--- src/rtl/pong_game_ctrl_if.sv ---
// Pong controller port bundle: game events in, timing strobes and score state out.
interface pong_game_ctrl_if;
  logic       key_start;
  logic       hit_bottom;
  logic       hit_top;
  logic       miss_bottom;
  logic       miss_top;
  logic       move_en;
  logic       ball_load;
  logic       serve_down;
  logic [3:0] score1;
  logic [3:0] score2;
  logic [2:0] speed_lvl;
  logic [2:0] state;
  logic       game_over;
  logic       winner;

  modport master (
    output key_start, hit_bottom, hit_top, miss_bottom, miss_top,
    input  move_en, ball_load, serve_down, score1, score2, speed_lvl,
           state, game_over, winner
  );

  modport slave (
    input  key_start, hit_bottom, hit_top, miss_bottom, miss_top,
    output move_en, ball_load, serve_down, score1, score2, speed_lvl,
           state, game_over, winner
  );
endinterface

--- src/rtl/pong_game_ctrl.sv ---
// Pong game sequencer: serve delay, speed-scaled move strobe, scoring, game over.
module pong_game_ctrl #(
  parameter int T_BASE         = 500_000,
  parameter int T_STEP         = 50_000,
  parameter int T_MIN          = 200_000,
  parameter int LVL_MAX        = 6,
  parameter int HITS_PER_LEVEL = 4,
  parameter int SERVE_TICKS    = 100,
  parameter int WIN_SCORE      = 7
) (
  input logic             clk,
  input logic             rst,
  pong_game_ctrl_if.slave bus
);
  typedef enum logic [2:0] {
    IDLE  = 3'd0,
    SERVE = 3'd1,
    PLAY  = 3'd2,
    POINT = 3'd3,
    OVER  = 3'd4
  } st_e;

  localparam int SW = (SERVE_TICKS > 1) ? $clog2(SERVE_TICKS) : 1;
  localparam int HW = (HITS_PER_LEVEL > 1) ? $clog2(HITS_PER_LEVEL) : 1;
  localparam logic [19:0]   TB_LAST  = 20'(T_BASE - 1);
  localparam logic [SW-1:0] SV_LAST  = SW'(SERVE_TICKS - 1);
  localparam logic [HW-1:0] HIT_LAST = HW'(HITS_PER_LEVEL - 1);
  localparam logic [2:0]    LVL_TOP  = 3'(LVL_MAX);
  localparam logic [3:0]    WIN      = 4'(WIN_SCORE);

  st_e           st, st_n;
  logic [19:0]   cnt, cnt_n;
  logic [SW-1:0] scnt, scnt_n;
  logic [HW-1:0] hit, hit_n;
  logic [2:0]    spd, spd_n;
  logic [3:0]    s1, s1_n, s2, s2_n;
  logic          sdown, sdown_n, bl, bl_n, win, win_n;
  logic [31:0]   red;
  logic [19:0]   period;
  logic          move;

  // PLAY period, floored at T_MIN; the subtraction is guarded so it never wraps
  always_comb begin
    red = 32'(spd) * 32'(T_STEP);
    if (32'(T_BASE) > red && (32'(T_BASE) - red) > 32'(T_MIN))
      period = 20'(32'(T_BASE) - red);
    else
      period = 20'(T_MIN);
  end

  // >= rather than == so a shortened period fires at once instead of overrunning
  assign move = (st == PLAY) && (cnt >= period - 20'd1);

  // next-state and datapath updates
  always_comb begin
    st_n = st; cnt_n = cnt; scnt_n = scnt; hit_n = hit; spd_n = spd;
    s1_n = s1; s2_n = s2; sdown_n = sdown; bl_n = 1'b0; win_n = win;
    case (st)
      IDLE, OVER: begin
        cnt_n = '0;
        if (bus.key_start) begin
          s1_n = '0; s2_n = '0; spd_n = '0; hit_n = '0; scnt_n = '0;
          sdown_n = 1'b1; bl_n = 1'b1; st_n = SERVE;
        end
      end
      SERVE: begin
        if (cnt >= TB_LAST) begin
          cnt_n = '0;
          if (scnt == SV_LAST) begin
            scnt_n = '0; st_n = PLAY;
          end else begin
            scnt_n = scnt + SW'(1);
          end
        end else begin
          cnt_n = cnt + 20'd1;
        end
      end
      PLAY: begin
        cnt_n = move ? 20'd0 : cnt + 20'd1;
        if (bus.miss_bottom || bus.miss_top) begin
          st_n = POINT; cnt_n = '0;
          if (bus.miss_bottom && !bus.miss_top) begin
            s2_n = s2 + 4'd1; sdown_n = 1'b1;
          end else if (bus.miss_top && !bus.miss_bottom) begin
            s1_n = s1 + 4'd1; sdown_n = 1'b0;
          end
        end else if (bus.hit_bottom || bus.hit_top) begin
          if (hit == HIT_LAST) begin
            hit_n = '0;
            if (spd < LVL_TOP) spd_n = spd + 3'd1;
          end else begin
            hit_n = hit + HW'(1);
          end
        end
      end
      POINT: begin
        cnt_n = '0;
        if (s1 == WIN || s2 == WIN) begin
          st_n = OVER; win_n = (s2 == WIN);
        end else begin
          st_n = SERVE; spd_n = '0; hit_n = '0; scnt_n = '0; bl_n = 1'b1;
        end
      end
      default: begin
        st_n = IDLE; cnt_n = '0;
      end
    endcase
  end

  // state and datapath registers
  always_ff @(posedge clk) begin
    if (rst) begin
      st <= IDLE; cnt <= '0; scnt <= '0; hit <= '0; spd <= '0;
      s1 <= '0; s2 <= '0; sdown <= 1'b1; bl <= 1'b0; win <= 1'b0;
    end else begin
      st <= st_n; cnt <= cnt_n; scnt <= scnt_n; hit <= hit_n; spd <= spd_n;
      s1 <= s1_n; s2 <= s2_n; sdown <= sdown_n; bl <= bl_n; win <= win_n;
    end
  end

  assign bus.move_en    = move;
  assign bus.ball_load  = bl;
  assign bus.serve_down = sdown;
  assign bus.score1     = s1;
  assign bus.score2     = s2;
  assign bus.speed_lvl  = spd;
  assign bus.state      = st;
  assign bus.game_over  = (st == OVER);
  assign bus.winner     = win;
endmodule

--- src/flat_wrapper.sv ---
// flat-port wrapper written by rule: the top's interface ports become plain ports
module pong_game_ctrl_flat 
#(
  parameter int T_BASE         = 500_000,
  parameter int T_STEP         = 50_000,
  parameter int T_MIN          = 200_000,
  parameter int LVL_MAX        = 6,
  parameter int HITS_PER_LEVEL = 4,
  parameter int SERVE_TICKS    = 100,
  parameter int WIN_SCORE      = 7
)
  (clk, rst, bus_key_start, bus_hit_bottom, bus_hit_top, bus_miss_bottom, bus_miss_top, bus_move_en, bus_ball_load, bus_serve_down, bus_score1, bus_score2, bus_speed_lvl, bus_state, bus_game_over, bus_winner);
  pong_game_ctrl_if bus_i ();
  input logic clk;
  input logic rst;
  input wire logic [$bits(bus_i.key_start)-1:0] bus_key_start;
  input wire logic [$bits(bus_i.hit_bottom)-1:0] bus_hit_bottom;
  input wire logic [$bits(bus_i.hit_top)-1:0] bus_hit_top;
  input wire logic [$bits(bus_i.miss_bottom)-1:0] bus_miss_bottom;
  input wire logic [$bits(bus_i.miss_top)-1:0] bus_miss_top;
  output wire logic [$bits(bus_i.move_en)-1:0] bus_move_en;
  output wire logic [$bits(bus_i.ball_load)-1:0] bus_ball_load;
  output wire logic [$bits(bus_i.serve_down)-1:0] bus_serve_down;
  output wire logic [$bits(bus_i.score1)-1:0] bus_score1;
  output wire logic [$bits(bus_i.score2)-1:0] bus_score2;
  output wire logic [$bits(bus_i.speed_lvl)-1:0] bus_speed_lvl;
  output wire logic [$bits(bus_i.state)-1:0] bus_state;
  output wire logic [$bits(bus_i.game_over)-1:0] bus_game_over;
  output wire logic [$bits(bus_i.winner)-1:0] bus_winner;
  assign bus_i.key_start = bus_key_start;
  assign bus_i.hit_bottom = bus_hit_bottom;
  assign bus_i.hit_top = bus_hit_top;
  assign bus_i.miss_bottom = bus_miss_bottom;
  assign bus_i.miss_top = bus_miss_top;
  assign bus_move_en = bus_i.move_en;
  assign bus_ball_load = bus_i.ball_load;
  assign bus_serve_down = bus_i.serve_down;
  assign bus_score1 = bus_i.score1;
  assign bus_score2 = bus_i.score2;
  assign bus_speed_lvl = bus_i.speed_lvl;
  assign bus_state = bus_i.state;
  assign bus_game_over = bus_i.game_over;
  assign bus_winner = bus_i.winner;
  pong_game_ctrl #(.T_BASE(T_BASE), .T_STEP(T_STEP), .T_MIN(T_MIN), .LVL_MAX(LVL_MAX), .HITS_PER_LEVEL(HITS_PER_LEVEL), .SERVE_TICKS(SERVE_TICKS), .WIN_SCORE(WIN_SCORE)) u_core (.clk(clk), .rst(rst), .bus(bus_i));
endmodule
--- config.mk ---
export PLATFORM = ihp-sg13g2
export DESIGN_NAME = pong_game_ctrl_flat
export DESIGN_NICKNAME = d
export VERILOG_FILES = /design/src/rtl/pong_game_ctrl_if.sv /design/src/rtl/pong_game_ctrl.sv /design/src/flat_wrapper.sv
export SDC_FILE = /design/constraint.sdc
export NUM_CORES = 1
export LEC_CHECK = 0
export BUFFER_PORTS_ARGS = -buffer_cell sg13g2_buf_2
export CORE_MARGIN = 24
export CORE_UTILIZATION = 35
export CTS_CLUSTER_DIAMETER = 120
export DETAILED_ROUTE_END_ITERATION = 16
export SYNTH_ARGS = -nofsm -noshare
export SYNTH_HDL_FRONTEND = slang
export SYNTH_SLANG_ARGS = --single-unit
--- constraint.sdc ---
create_clock -name clk -period 1.4 [get_ports clk]
set_input_delay 0 -clock clk [delete_from_list [all_inputs] [get_ports clk]]
set_output_delay 0 -clock clk [all_outputs]
set_load 0.02 [all_outputs]
==> results.sh, run 1 <==
export IMPL_synth_seq_area_share_pct=33.8
export IMPL_r2r_start="u_core.bus.speed_lvl[0]"
export IMPL_setup_viol=16
export IMPL_startpoint_type="register"
export IMPL_violations="setup timing"
export IMPL_path_class="reg2out"
export IMPL_synthesis_instances=476
export IMPL_dr_wl_metal3_um=5760
export IMPL_yosys_warnings=1
export IMPL_dr_first_iter_drc_count=278
export IMPL_final_common_cell="buf_1"
export IMPL_max_freq_ghz=0.644
export IMPL_grt_antenna_before_repair=0
export IMPL_cts_max_path_buffers=2
export IMPL_syn_avg_cell_area_sq_um=13.7
export IMPL_r2r_setup_slack_ps=-140
export IMPL_final_antenna_net_count=0
export IMPL_drc=0
export IMPL_vias=3693
export IMPL_ys_flop_type="dfrbpq_1"
export IMPL_netSwitchingFraction_pct=18.8
export IMPL_worst_r2r_endpoint="u_core.cnt[18]"
export IMPL_placed_cells=588
export IMPL_io_buffers=25
export IMPL_rsz0062_at_grt="true"
export IMPL_synthDistinctLibCells=38
export IMPL_tns_ps=-1170
export IMPL_leakage_uw=0.662
export IMPL_numCtsBuffers=9
export IMPL_synth_top_area_share_pct=33.8
export IMPL_synth_area_leaders="dfrbpq_1, a21o_1, nor2_1"
export IMPL_cts_sinks=45
export IMPL_grt_max_degree=9
export IMPL_grt_pass1_vias=3630
export IMPL_power_switching_uw=489
export IMPL_cts_tree="done"
export IMPL_num_rows=35
export IMPL_arrival_ps=1550
export IMPL_fin_skew_ps=8.70
export IMPL_ctsHoldBuffers=0
export IMPL_p_seq_share_pct=67.9
export IMPL_post_drt_wl_per_cell_um=23.0
export IMPL_antenna_diode_count=0
export IMPL_drv_cap=0
export IMPL_fin_crit_sh_pct=111
export IMPL_whs_path_depth=3
export IMPL_first_pass_iters=5
export IMPL_post_route_min_period_ps=1550
export IMPL_core_sq_um=18000
export IMPL_well_tap_count=0
export IMPL_critPathCaptureType="primary output"
export IMPL_fanout_violations=0
export IMPL_worst_ir_drop_vdd_mv=4.15
export IMPL_nFillCells=1149
export IMPL_grt_pass1_wl_um=22700
export IMPL_p_int_uw=2110
export IMPL_grtUsageTotal_pct=5.77
export IMPL_fin_nets=625
export IMPL_stdcell_count=619
export IMPL_required_ps=1400
export IMPL_hold_viol_final=0
export IMPL_root_buffer="buf_4"
export IMPL_clk_latency_ps=230
export IMPL_clk_pin_slew_ps=50
export IMPL_fp_dieH_um=184
export IMPL_clkPwrFrac_pct=21.3
export IMPL_reg2reg_depth=13
export IMPL_netlist_area_sq_um=6520
export IMPL_fin_ws_ps=-152
export IMPL_power_density_nw_per_um2=329
export IMPL_wl_metal2_um=7750
export IMPL_syn_to_final_growth_pct=21.1
export IMPL_maxSlewViolCount=0
export IMPL_place_hpwl_um=11100
export IMPL_power_uw=2600
export IMPL_crit_fanout=6
export IMPL_overflow=0
export IMPL_ys_ff_latch=45
export IMPL_mostFrequentLayoutCells="buf_1, buf_2, tiehi, nor2_1, dfrbpq_1"
export IMPL_final_layout_size_suffix_gt1_share_pct=17.8
export IMPL_slew_headroom_pct=90.1
export IMPL_ios=26
export IMPL_start_util_pct=36.1
export IMPL_h_tree_depth=3
export IMPL_yosysTopAreaCell="dfrbpq_1"
export IMPL_metal4_length_um=686
export IMPL_placed_area_sq_um=7350
export IMPL_wl_um=14200
export IMPL_max_slew_worst_pin_slew_ps=248
export IMPL_via_per_inst=5.97
export IMPL_hp_class="in2reg"
export IMPL_gp_congestion=0.469
export IMPL_min_from="rst"
export IMPL_hold_path_end="u_core.cnt[2]"
export IMPL_dieWidth_um=184
export IMPL_die_area_sq_um=34000
export IMPL_fin_hold_ws_ps=50.6
export IMPL_status="complete, but fails checks"
export IMPL_fin_area_sq_um=7900
export IMPL_combPwrFrac_pct=10.9
-- registers in the layout (all words and copies together) (netlist names) --
name / flops
u_core.bus.speed_lvl: 3
u_core.bus.score2: 4
u_core.bus.score1: 4
u_core.cnt: 19
u_core.bus.serve_down: 1
u_core.bus.winner: 1
u_core.bus.ball_load: 1
u_core.scnt: 7
u_core.hit: 2
u_core.bus.state: 3
-- routing by layer --
layer | up-vias | part of all wire [%] | GRT usage (%)
Metal1 | 1917 | - | -
Metal2 | 1645 | 54 | 15.2
Metal3 | 126 | 40 | 8.64
Metal4 | 5 | 4.8 | 0
Metal5 | - | 0.28 | 0
-- cell families after synthesis --
| kind of cell | synth area share (%) |
|---|---|
| buffers and inverters | 10.6 |
| DFF | 33.8 |
| AOI/OAI and AO/OA | 18.4 |
| muxes | 0.278 |
| other | 0.111 |
| and+or+nand+nor | 31.7 |
| xor gates and xnor gates | 5.12 |
-- power groups by stage --
stage	Combinational (uW)	Sequential [uW]	Clock, uW
floorplan	194	1790	0
global placement	260	1790	0
detailed placement	266	1790	0
CTS	267	1760	577
global route	315	1760	631
finish	283	1760	553
-- per-stage QoR --
stage	utilization (%)	setup slack [ps]
2_1_floorplan	-	76.8
3_3_place_gp	40.8	-63.9
3_5_place_dp	40.8	-78.1
4_1_cts	42.4	-154
5_1_grt	43.8	-276
6_report	43.8	-152
-- timing repair --
item,4_1_cts,5_1_grt
gates cloned,0,0
setup buffers,8,12
endpoints found under the setup margin,21,29
gates resized for setup,15,33
pin swaps,5,20
-- synthesized netlist by cell type, types with 5 or more instances --
library cell   n
a21o_1        32
a21oi_1       30
a221oi_1      11
a22oi_1       10
and2_1        19
and3_1        10
buf_1         10
buf_2         18
buf_4         12
buf_8          6
dfrbpq_1      45
inv_1         24
nand2_1       34
nand2b_1      13
nand3_1       18
nand3b_1       5
nand4_1       10
nor2_1        46
nor2b_1       12
nor3_1        27
nor4_1        10
o21ai_1       26
or2_1          8
xnor2_1       16
xor2_1         7
-- cell type report --
cell class | count | area (sq um) | share of cell area (%)
Multi-Input combinational cell | 359 | 3720 | 47.2
Sequential cell | 45 | 2210 | 28.0
Timing Repair Buffer | 133 | 1340 | 17.0
Tie cell | 45 | 327 | 4.14
Inverter | 25 | 140 | 1.77
Clock buffer | 9 | 131 | 1.65
Clock inverter | 3 | 16.3 | 0.207
-- worst max-delay path by stage --
stage,start,to,cells past startpoint,slack [ps]
2_1_floorplan,u_core.bus.speed_lvl[1],u_core.cnt[2],9,80
3_3_place_gp,u_core.cnt[12],u_core.cnt[18],9,-60
3_5_place_dp,u_core.bus.speed_lvl[0],u_core.cnt[4],9,-80
4_1_cts,u_core.bus.speed_lvl[1],bus_move_en,10,-150
5_1_grt,u_core.cnt[1],bus_move_en,10,-280
6_report,u_core.bus.speed_lvl[0],bus_move_en,12,-150
-- worst max-delay path, stage by stage (launching register included) --
cell and delay, ps:
dfrbpq_2 240, buf_8 100, nor2_2 40, buf_1 80, buf_1 70, a22oi_1 80
nand2_1 80, a221oi_1 140, o21ai_1 130, buf_2 120, buf_8 80, a21oi_2 70
buf_8 90
Power figures use the tool's default switching activity.
==> inputs of run 2 (changes only) <==
--- a/config.mk
+++ b/config.mk
@@ -7,9 +7,10 @@
 export LEC_CHECK = 0
 export BUFFER_PORTS_ARGS = -buffer_cell sg13g2_buf_2
 export CORE_MARGIN = 24
-export CORE_UTILIZATION = 35
+export CORE_UTILIZATION = 55
 export CTS_CLUSTER_DIAMETER = 120
 export DETAILED_ROUTE_END_ITERATION = 16
+export PLACE_DENSITY = 0.74
 export SYNTH_ARGS = -nofsm -noshare
 export SYNTH_HDL_FRONTEND = slang
 export SYNTH_SLANG_ARGS = --single-unit
==> results.sh, run 2 (synthesis results as in run 1) <==
export IMPL_leakage_uw=0.268
export IMPL_drc=0
export IMPL_path_class="reg2out"
export IMPL_fp_dieH_um=157
export IMPL_numCtsBuffers=9
export IMPL_cts_max_path_buffers=2
export IMPL_place_hpwl_um=10300
export IMPL_post_route_util_pct=68.1
export IMPL_grtUsageTotal_pct=7.61
export IMPL_final_common_cell="buf_1"
export IMPL_grt_pass1_vias=3698
export IMPL_power_switching_uw=478
export IMPL_ctsHoldBuffers=0
export IMPL_ios=26
export IMPL_vias=3776
export IMPL_core_sq_um=11500
export IMPL_stdcell_count=617
export IMPL_cts_tree="done"
export IMPL_maxSlewViolCount=0
export IMPL_startpoint_type="register"
export IMPL_final_layout_size_suffix_gt1_share_pct=16.5
export IMPL_fanout_violations=0
export IMPL_grt_max_degree=9
export IMPL_post_drt_wl_per_cell_um=22.0
export IMPL_placed_cells=584
export IMPL_die_area_sq_um=24600
export IMPL_fin_ws_ps=-136
export IMPL_first_pass_iters=5
export IMPL_fin_crit_sh_pct=110
export IMPL_critPathCaptureType="primary output"
export IMPL_overflow=0
export IMPL_fin_nets=623
export IMPL_dr_first_iter_drc_count=245
export IMPL_mostFrequentLayoutCells="buf_1, buf_2, nor2_1, tiehi, dfrbpq_1"
export IMPL_rsz0062_at_grt="true"
export IMPL_combPwrFrac_pct=10.8
export IMPL_worst_ir_drop_vdd_mv=5.97
export IMPL_netSwitchingFraction_pct=18.5
export IMPL_h_tree_depth=3
export IMPL_clkPwrFrac_pct=21.0
export IMPL_start_util_pct=56.8
export IMPL_p_int_uw=2110
export IMPL_required_ps=1400
export IMPL_slew_headroom_pct=91.1
export IMPL_grt_antenna_before_repair=0
export IMPL_largest_registers="u_core.cnt x19, u_core.scnt x7"
export IMPL_violations="setup timing"
export IMPL_root_buffer="buf_4"
export IMPL_status="complete, but fails checks"
export IMPL_power_density_nw_per_um2=331
export IMPL_num_rows=28
export IMPL_p_seq_share_pct=68.2
export IMPL_hp_class="in2reg"
export IMPL_crit_fanout=2
export IMPL_fin_skew_ps=10.3
export IMPL_top_register="u_core.cnt"
export IMPL_largest_reg_flops=19
export IMPL_clk_pin_slew_ps=50
export IMPL_place_ws_ps=-42.7
export IMPL_max_slew_worst_pin_slew_ps=223
export IMPL_wl_um=13600
export IMPL_dieWidth_um=157
export IMPL_io_buffers=25
export IMPL_max_freq_ghz=0.651
export IMPL_via_per_inst=6.12
export IMPL_antenna_diode_count=0
export IMPL_hold_viol_final=0
export IMPL_syn_to_final_growth_pct=20.0
export IMPL_arrival_ps=1540
export IMPL_final_antenna_net_count=0
export IMPL_clk_latency_ps=230
export IMPL_well_tap_count=0
export IMPL_setup_viol=21
export IMPL_gp_congestion=0.462
export IMPL_grt_pass1_wl_um=22100
export IMPL_drv_cap=0
export IMPL_cts_sinks=45
export IMPL_post_route_min_period_ps=1540
[run 2: cell count changes in the layout (fill, tap and decap cells not counted), moves of 3 or more]
cell and delta:
dfrbpq_2 +4, nor3_1 +4, buf_8 -3, nor3_2 -4, dfrbpq_1 -4
[run 2: power groups by stage]
stage / Combinational, uW / Sequential, uW / Clock, uW
floorplan: 194 / 1790 / 0
global placement: 235 / 1790 / 0
detailed placement: 243 / 1790 / 0
CTS: 253 / 1770 / 566
global route: 310 / 1770 / 613
finish: 280 / 1770 / 544
[run 2: stage by stage]
stage / instance area, sq um / setup TNS (ps) / power [uW] / hold slack [ps]
after floorplan: 6840 / 0 / 1980 / 192
after global placement: 7280 / -28.2 / 2020 / 247
after detailed placement: 7280 / -229 / 2030 / 258
after CTS: 7610 / -309 / 2590 / 110
after global routing: 7820 / -3480 / 2690 / 115
final: 7820 / -2220 / 2590 / 124
[run 2: path summary, 6_finish.rpt]
path                    endpoint  slack [ps]         startpoint  cells past startpoint
min          u_core.bus.state[0]         120      bus_key_start                      3
max                  bus_move_en        -140      u_core.cnt[3]                      9
min reg2reg    u_core.bus.winner         320  u_core.bus.winner                      2
max reg2reg        u_core.cnt[0]        -120      u_core.cnt[3]                      9
[run 2: critical path, cell delays in order (launching register included)]
cell and delay [ps]:
dfrbpq_2 200, buf_2 80, and4_1 190, a22oi_1 90, a21o_1 150, a221oi_1 180
o21ai_1 150, buf_2 120, a21oi_2 80, buf_8 90
[run 2: routing by layer]
| metal | routed length [um] | track usage [%] | up-vias |
|---|---|---|---|
| Metal5 | 34 | 0 | - |
| Metal4 | 701 | 0.206 | 5 |
| Metal3 | 5550 | 11.0 | 143 |
| Metal2 | 7320 | 20.4 | 1715 |
| Metal1 | - | - | 1913 |
[run 2: cell type report]
cell class,count,area [sq um]
Multi-Input combinational cell,359,3670
Fill cell,579,3660
Sequential cell,45,2220
Timing Repair Buffer,131,1310
Tie cell,45,327
Inverter,25,140
Clock buffer,9,131
Clock inverter,3,16.3
[run 2: timing repair]
item                       CTS  global route
gates resized for setup     23            21
setup buffers                8            14
pin swaps                   14            20
setup endpoints to repair   21            27
==> inputs of run 3 (changes only) <==
--- a/config.mk
+++ b/config.mk
@@ -6,10 +6,11 @@
 export NUM_CORES = 1
 export LEC_CHECK = 0
 export BUFFER_PORTS_ARGS = -buffer_cell sg13g2_buf_2
-export CORE_MARGIN = 24
+export CORE_MARGIN = 20
 export CORE_UTILIZATION = 55
 export CTS_CLUSTER_DIAMETER = 120
 export DETAILED_ROUTE_END_ITERATION = 16
+export GPL_TIMING_DRIVEN = 1
 export PLACE_DENSITY = 0.74
 export SYNTH_ARGS = -nofsm -noshare
 export SYNTH_HDL_FRONTEND = slang
==> constraint.sdc (replaced) <==
create_clock -name clk -period 1.6 [get_ports clk]
set_input_delay 0 -clock clk [delete_from_list [all_inputs] [get_ports clk]]
set_output_delay 0 -clock clk [all_outputs]
set_load 0.02 [all_outputs]
==> results.sh, run 3 (synthesis results as in run 1) <==
export IMPL_antenna_diode_count=0
export IMPL_dieWidth_um=149
export IMPL_hold_path_end="u_core.bus.score1[1]"
export IMPL_largest_registers="u_core.cnt x19, u_core.scnt x7"
export IMPL_fanout_violations=0
export IMPL_p_int_uw=1820
export IMPL_maxSlewViolCount=0
export IMPL_power_density_nw_per_um2=310
export IMPL_cts_sinks=45
export IMPL_top_register="u_core.cnt"
export IMPL_largest_reg_flops=19
export IMPL_dr_first_iter_drc_count=251
export IMPL_path_class="reg2reg"
export IMPL_clkPwrFrac_pct=21.5
export IMPL_first_pass_iters=4
export IMPL_final_layout_size_suffix_gt1_share_pct=12.2
export IMPL_start_util_pct=56.8
export IMPL_status="finished clean"
export IMPL_gp_congestion=0.457
export IMPL_via_per_inst=6.12
export IMPL_critPathCaptureType="register"
export IMPL_hp_class="in2reg"
export IMPL_max_freq_ghz=0.659
export IMPL_netSwitchingFraction_pct=18.5
export IMPL_fin_hold_ws_ps=105
export IMPL_post_drt_wl_per_cell_um=21.5
export IMPL_grt_pass1_wl_um=20500
export IMPL_clk_pin_slew_ps=50
export IMPL_fp_dieH_um=149
export IMPL_p_seq_share_pct=69.4
export IMPL_whs_path_depth=4
export IMPL_post_route_min_period_ps=1520
export IMPL_placed_area_sq_um=6920
export IMPL_startpoint_type="register"
export IMPL_place_hpwl_um=9490
export IMPL_grt_max_degree=9
export IMPL_syn_to_final_growth_pct=10.3
export IMPL_fin_crit_sh_pct=94.8
export IMPL_root_buffer="buf_4"
export IMPL_mostFrequentLayoutCells="nor2_1, tiehi, buf_2, buf_1, dfrbpq_1"
export IMPL_worst_r2r_endpoint="u_core.scnt[3]"
export IMPL_vias=3511
export IMPL_drc=0
export IMPL_die_area_sq_um=22200
export IMPL_post_route_util_pct=62.6
export IMPL_num_rows=28
export IMPL_fin_nets=580
export IMPL_crit_fanout=7
export IMPL_place_ws_ps=64.3
export IMPL_arrival_ps=1620
export IMPL_grtUsageTotal_pct=7.90
export IMPL_worst_ir_drop_vdd_mv=3.26
export IMPL_rsz0062_at_grt="true"
export IMPL_power_switching_uw=412
export IMPL_cts_tree="done"
export IMPL_fin_area_sq_um=7190
export IMPL_overflow=0
export IMPL_fin_skew_ps=9.68
export IMPL_h_tree_depth=3
export IMPL_core_sq_um=11500
export IMPL_required_ps=1710
export IMPL_max_slew_worst_pin_slew_ps=241
export IMPL_leakage_uw=0.292
export IMPL_grt_pass1_vias=3477
export IMPL_grt_antenna_before_repair=0
export IMPL_io_buffers=25
export IMPL_final_antenna_net_count=0
export IMPL_drv_cap=0
export IMPL_clk_latency_ps=240
export IMPL_numCtsBuffers=9
export IMPL_wl_um=12400
export IMPL_hold_viol_final=0
export IMPL_r2r_setup_slack_ps=80
export IMPL_r2r_start="u_core.cnt[1]"
export IMPL_ios=26
export IMPL_reg2reg_depth=10
export IMPL_final_common_cell="nor2_1"
export IMPL_setup_viol=0
export IMPL_combPwrFrac_pct=9.0
export IMPL_fin_ws_ps=83.0
export IMPL_cts_max_path_buffers=2
export IMPL_nFillCells=625
export IMPL_min_from="bus_key_start"
export IMPL_slew_headroom_pct=90.4
export IMPL_well_tap_count=0
[run 3: worst max path at each step]
stage | cells after the start | end | start
2_1_floorplan | 9 | u_core.cnt[2] | u_core.bus.speed_lvl[1]
3_3_place_gp | 7 | u_core.cnt[1] | u_core.cnt[0]
3_5_place_dp | 9 | u_core.cnt[1] | u_core.bus.speed_lvl[1]
4_1_cts | 10 | bus_move_en | u_core.bus.speed_lvl[1]
5_1_grt | 10 | u_core.scnt[3] | u_core.cnt[0]
6_report | 10 | u_core.scnt[3] | u_core.cnt[1]
[run 3: metal layers]
layer / wire length [um] / track usage, % / up-vias
Metal3: 5280 / 12.2 / 98
Metal4: 424 / 0.0636 / 0
Metal5: 0 / 0 / -
Metal1: - / - / 1823
Metal2: 6640 / 20.4 / 1590
[run 3: critical path: stages (launching register included)]
cell and delay [ps]:
dfrbpq_1 240, nand4_1 130, buf_2 120, buf_1 90
o21ai_1 130, a21oi_2 110, a221oi_1 150, buf_2 150
buf_2 120, nand3_1 90, a21oi_1 90
[run 3: layout make-up]
type	count	area (sq um)	area share, %
tie	45	327	4.54
timing repair buffer	88	746	10.4
multi-input combinational	359	3620	50.3
inverter	25	138	1.92
clock inverter	3	16.3	0.227
sequential	45	2220	30.8
clock buffer	9	131	1.82
[run 3: power by group through the flow]
stage / Clock, uW / Combinational, uW / Sequential (uW)
floorplan: 0 / 170 / 1570
global placement: 0 / 193 / 1570
detailed placement: 0 / 195 / 1570
CTS: 495 / 198 / 1550
global route: 538 / 227 / 1550
finish: 480 / 202 / 1550
[run 3: per-stage QoR]
| stage | total power (uW) | setup TNS [ps] | std cells |
|---|---|---|---|
| 2_1_floorplan | 1740 | 0 | 520 |
| 3_5_place_dp | 1760 | 0 | 553 |
| 4_1_cts | 2240 | 0 | 568 |
| 6_report | 2230 | 0 | 574 |
| 5_1_grt | 2310 | -25.9 | 574 |
| 3_3_place_gp | 1760 | 0 | 553 |
[run 3: what timing repair did]
item,in CTS,in global routing
gates cloned,0,0
setup endpoints to repair,1,17
resized for setup,5,13
hold buffers,1,0
pin swaps,1,5
hold endpoints to repair,4,0
setup buffers,2,6
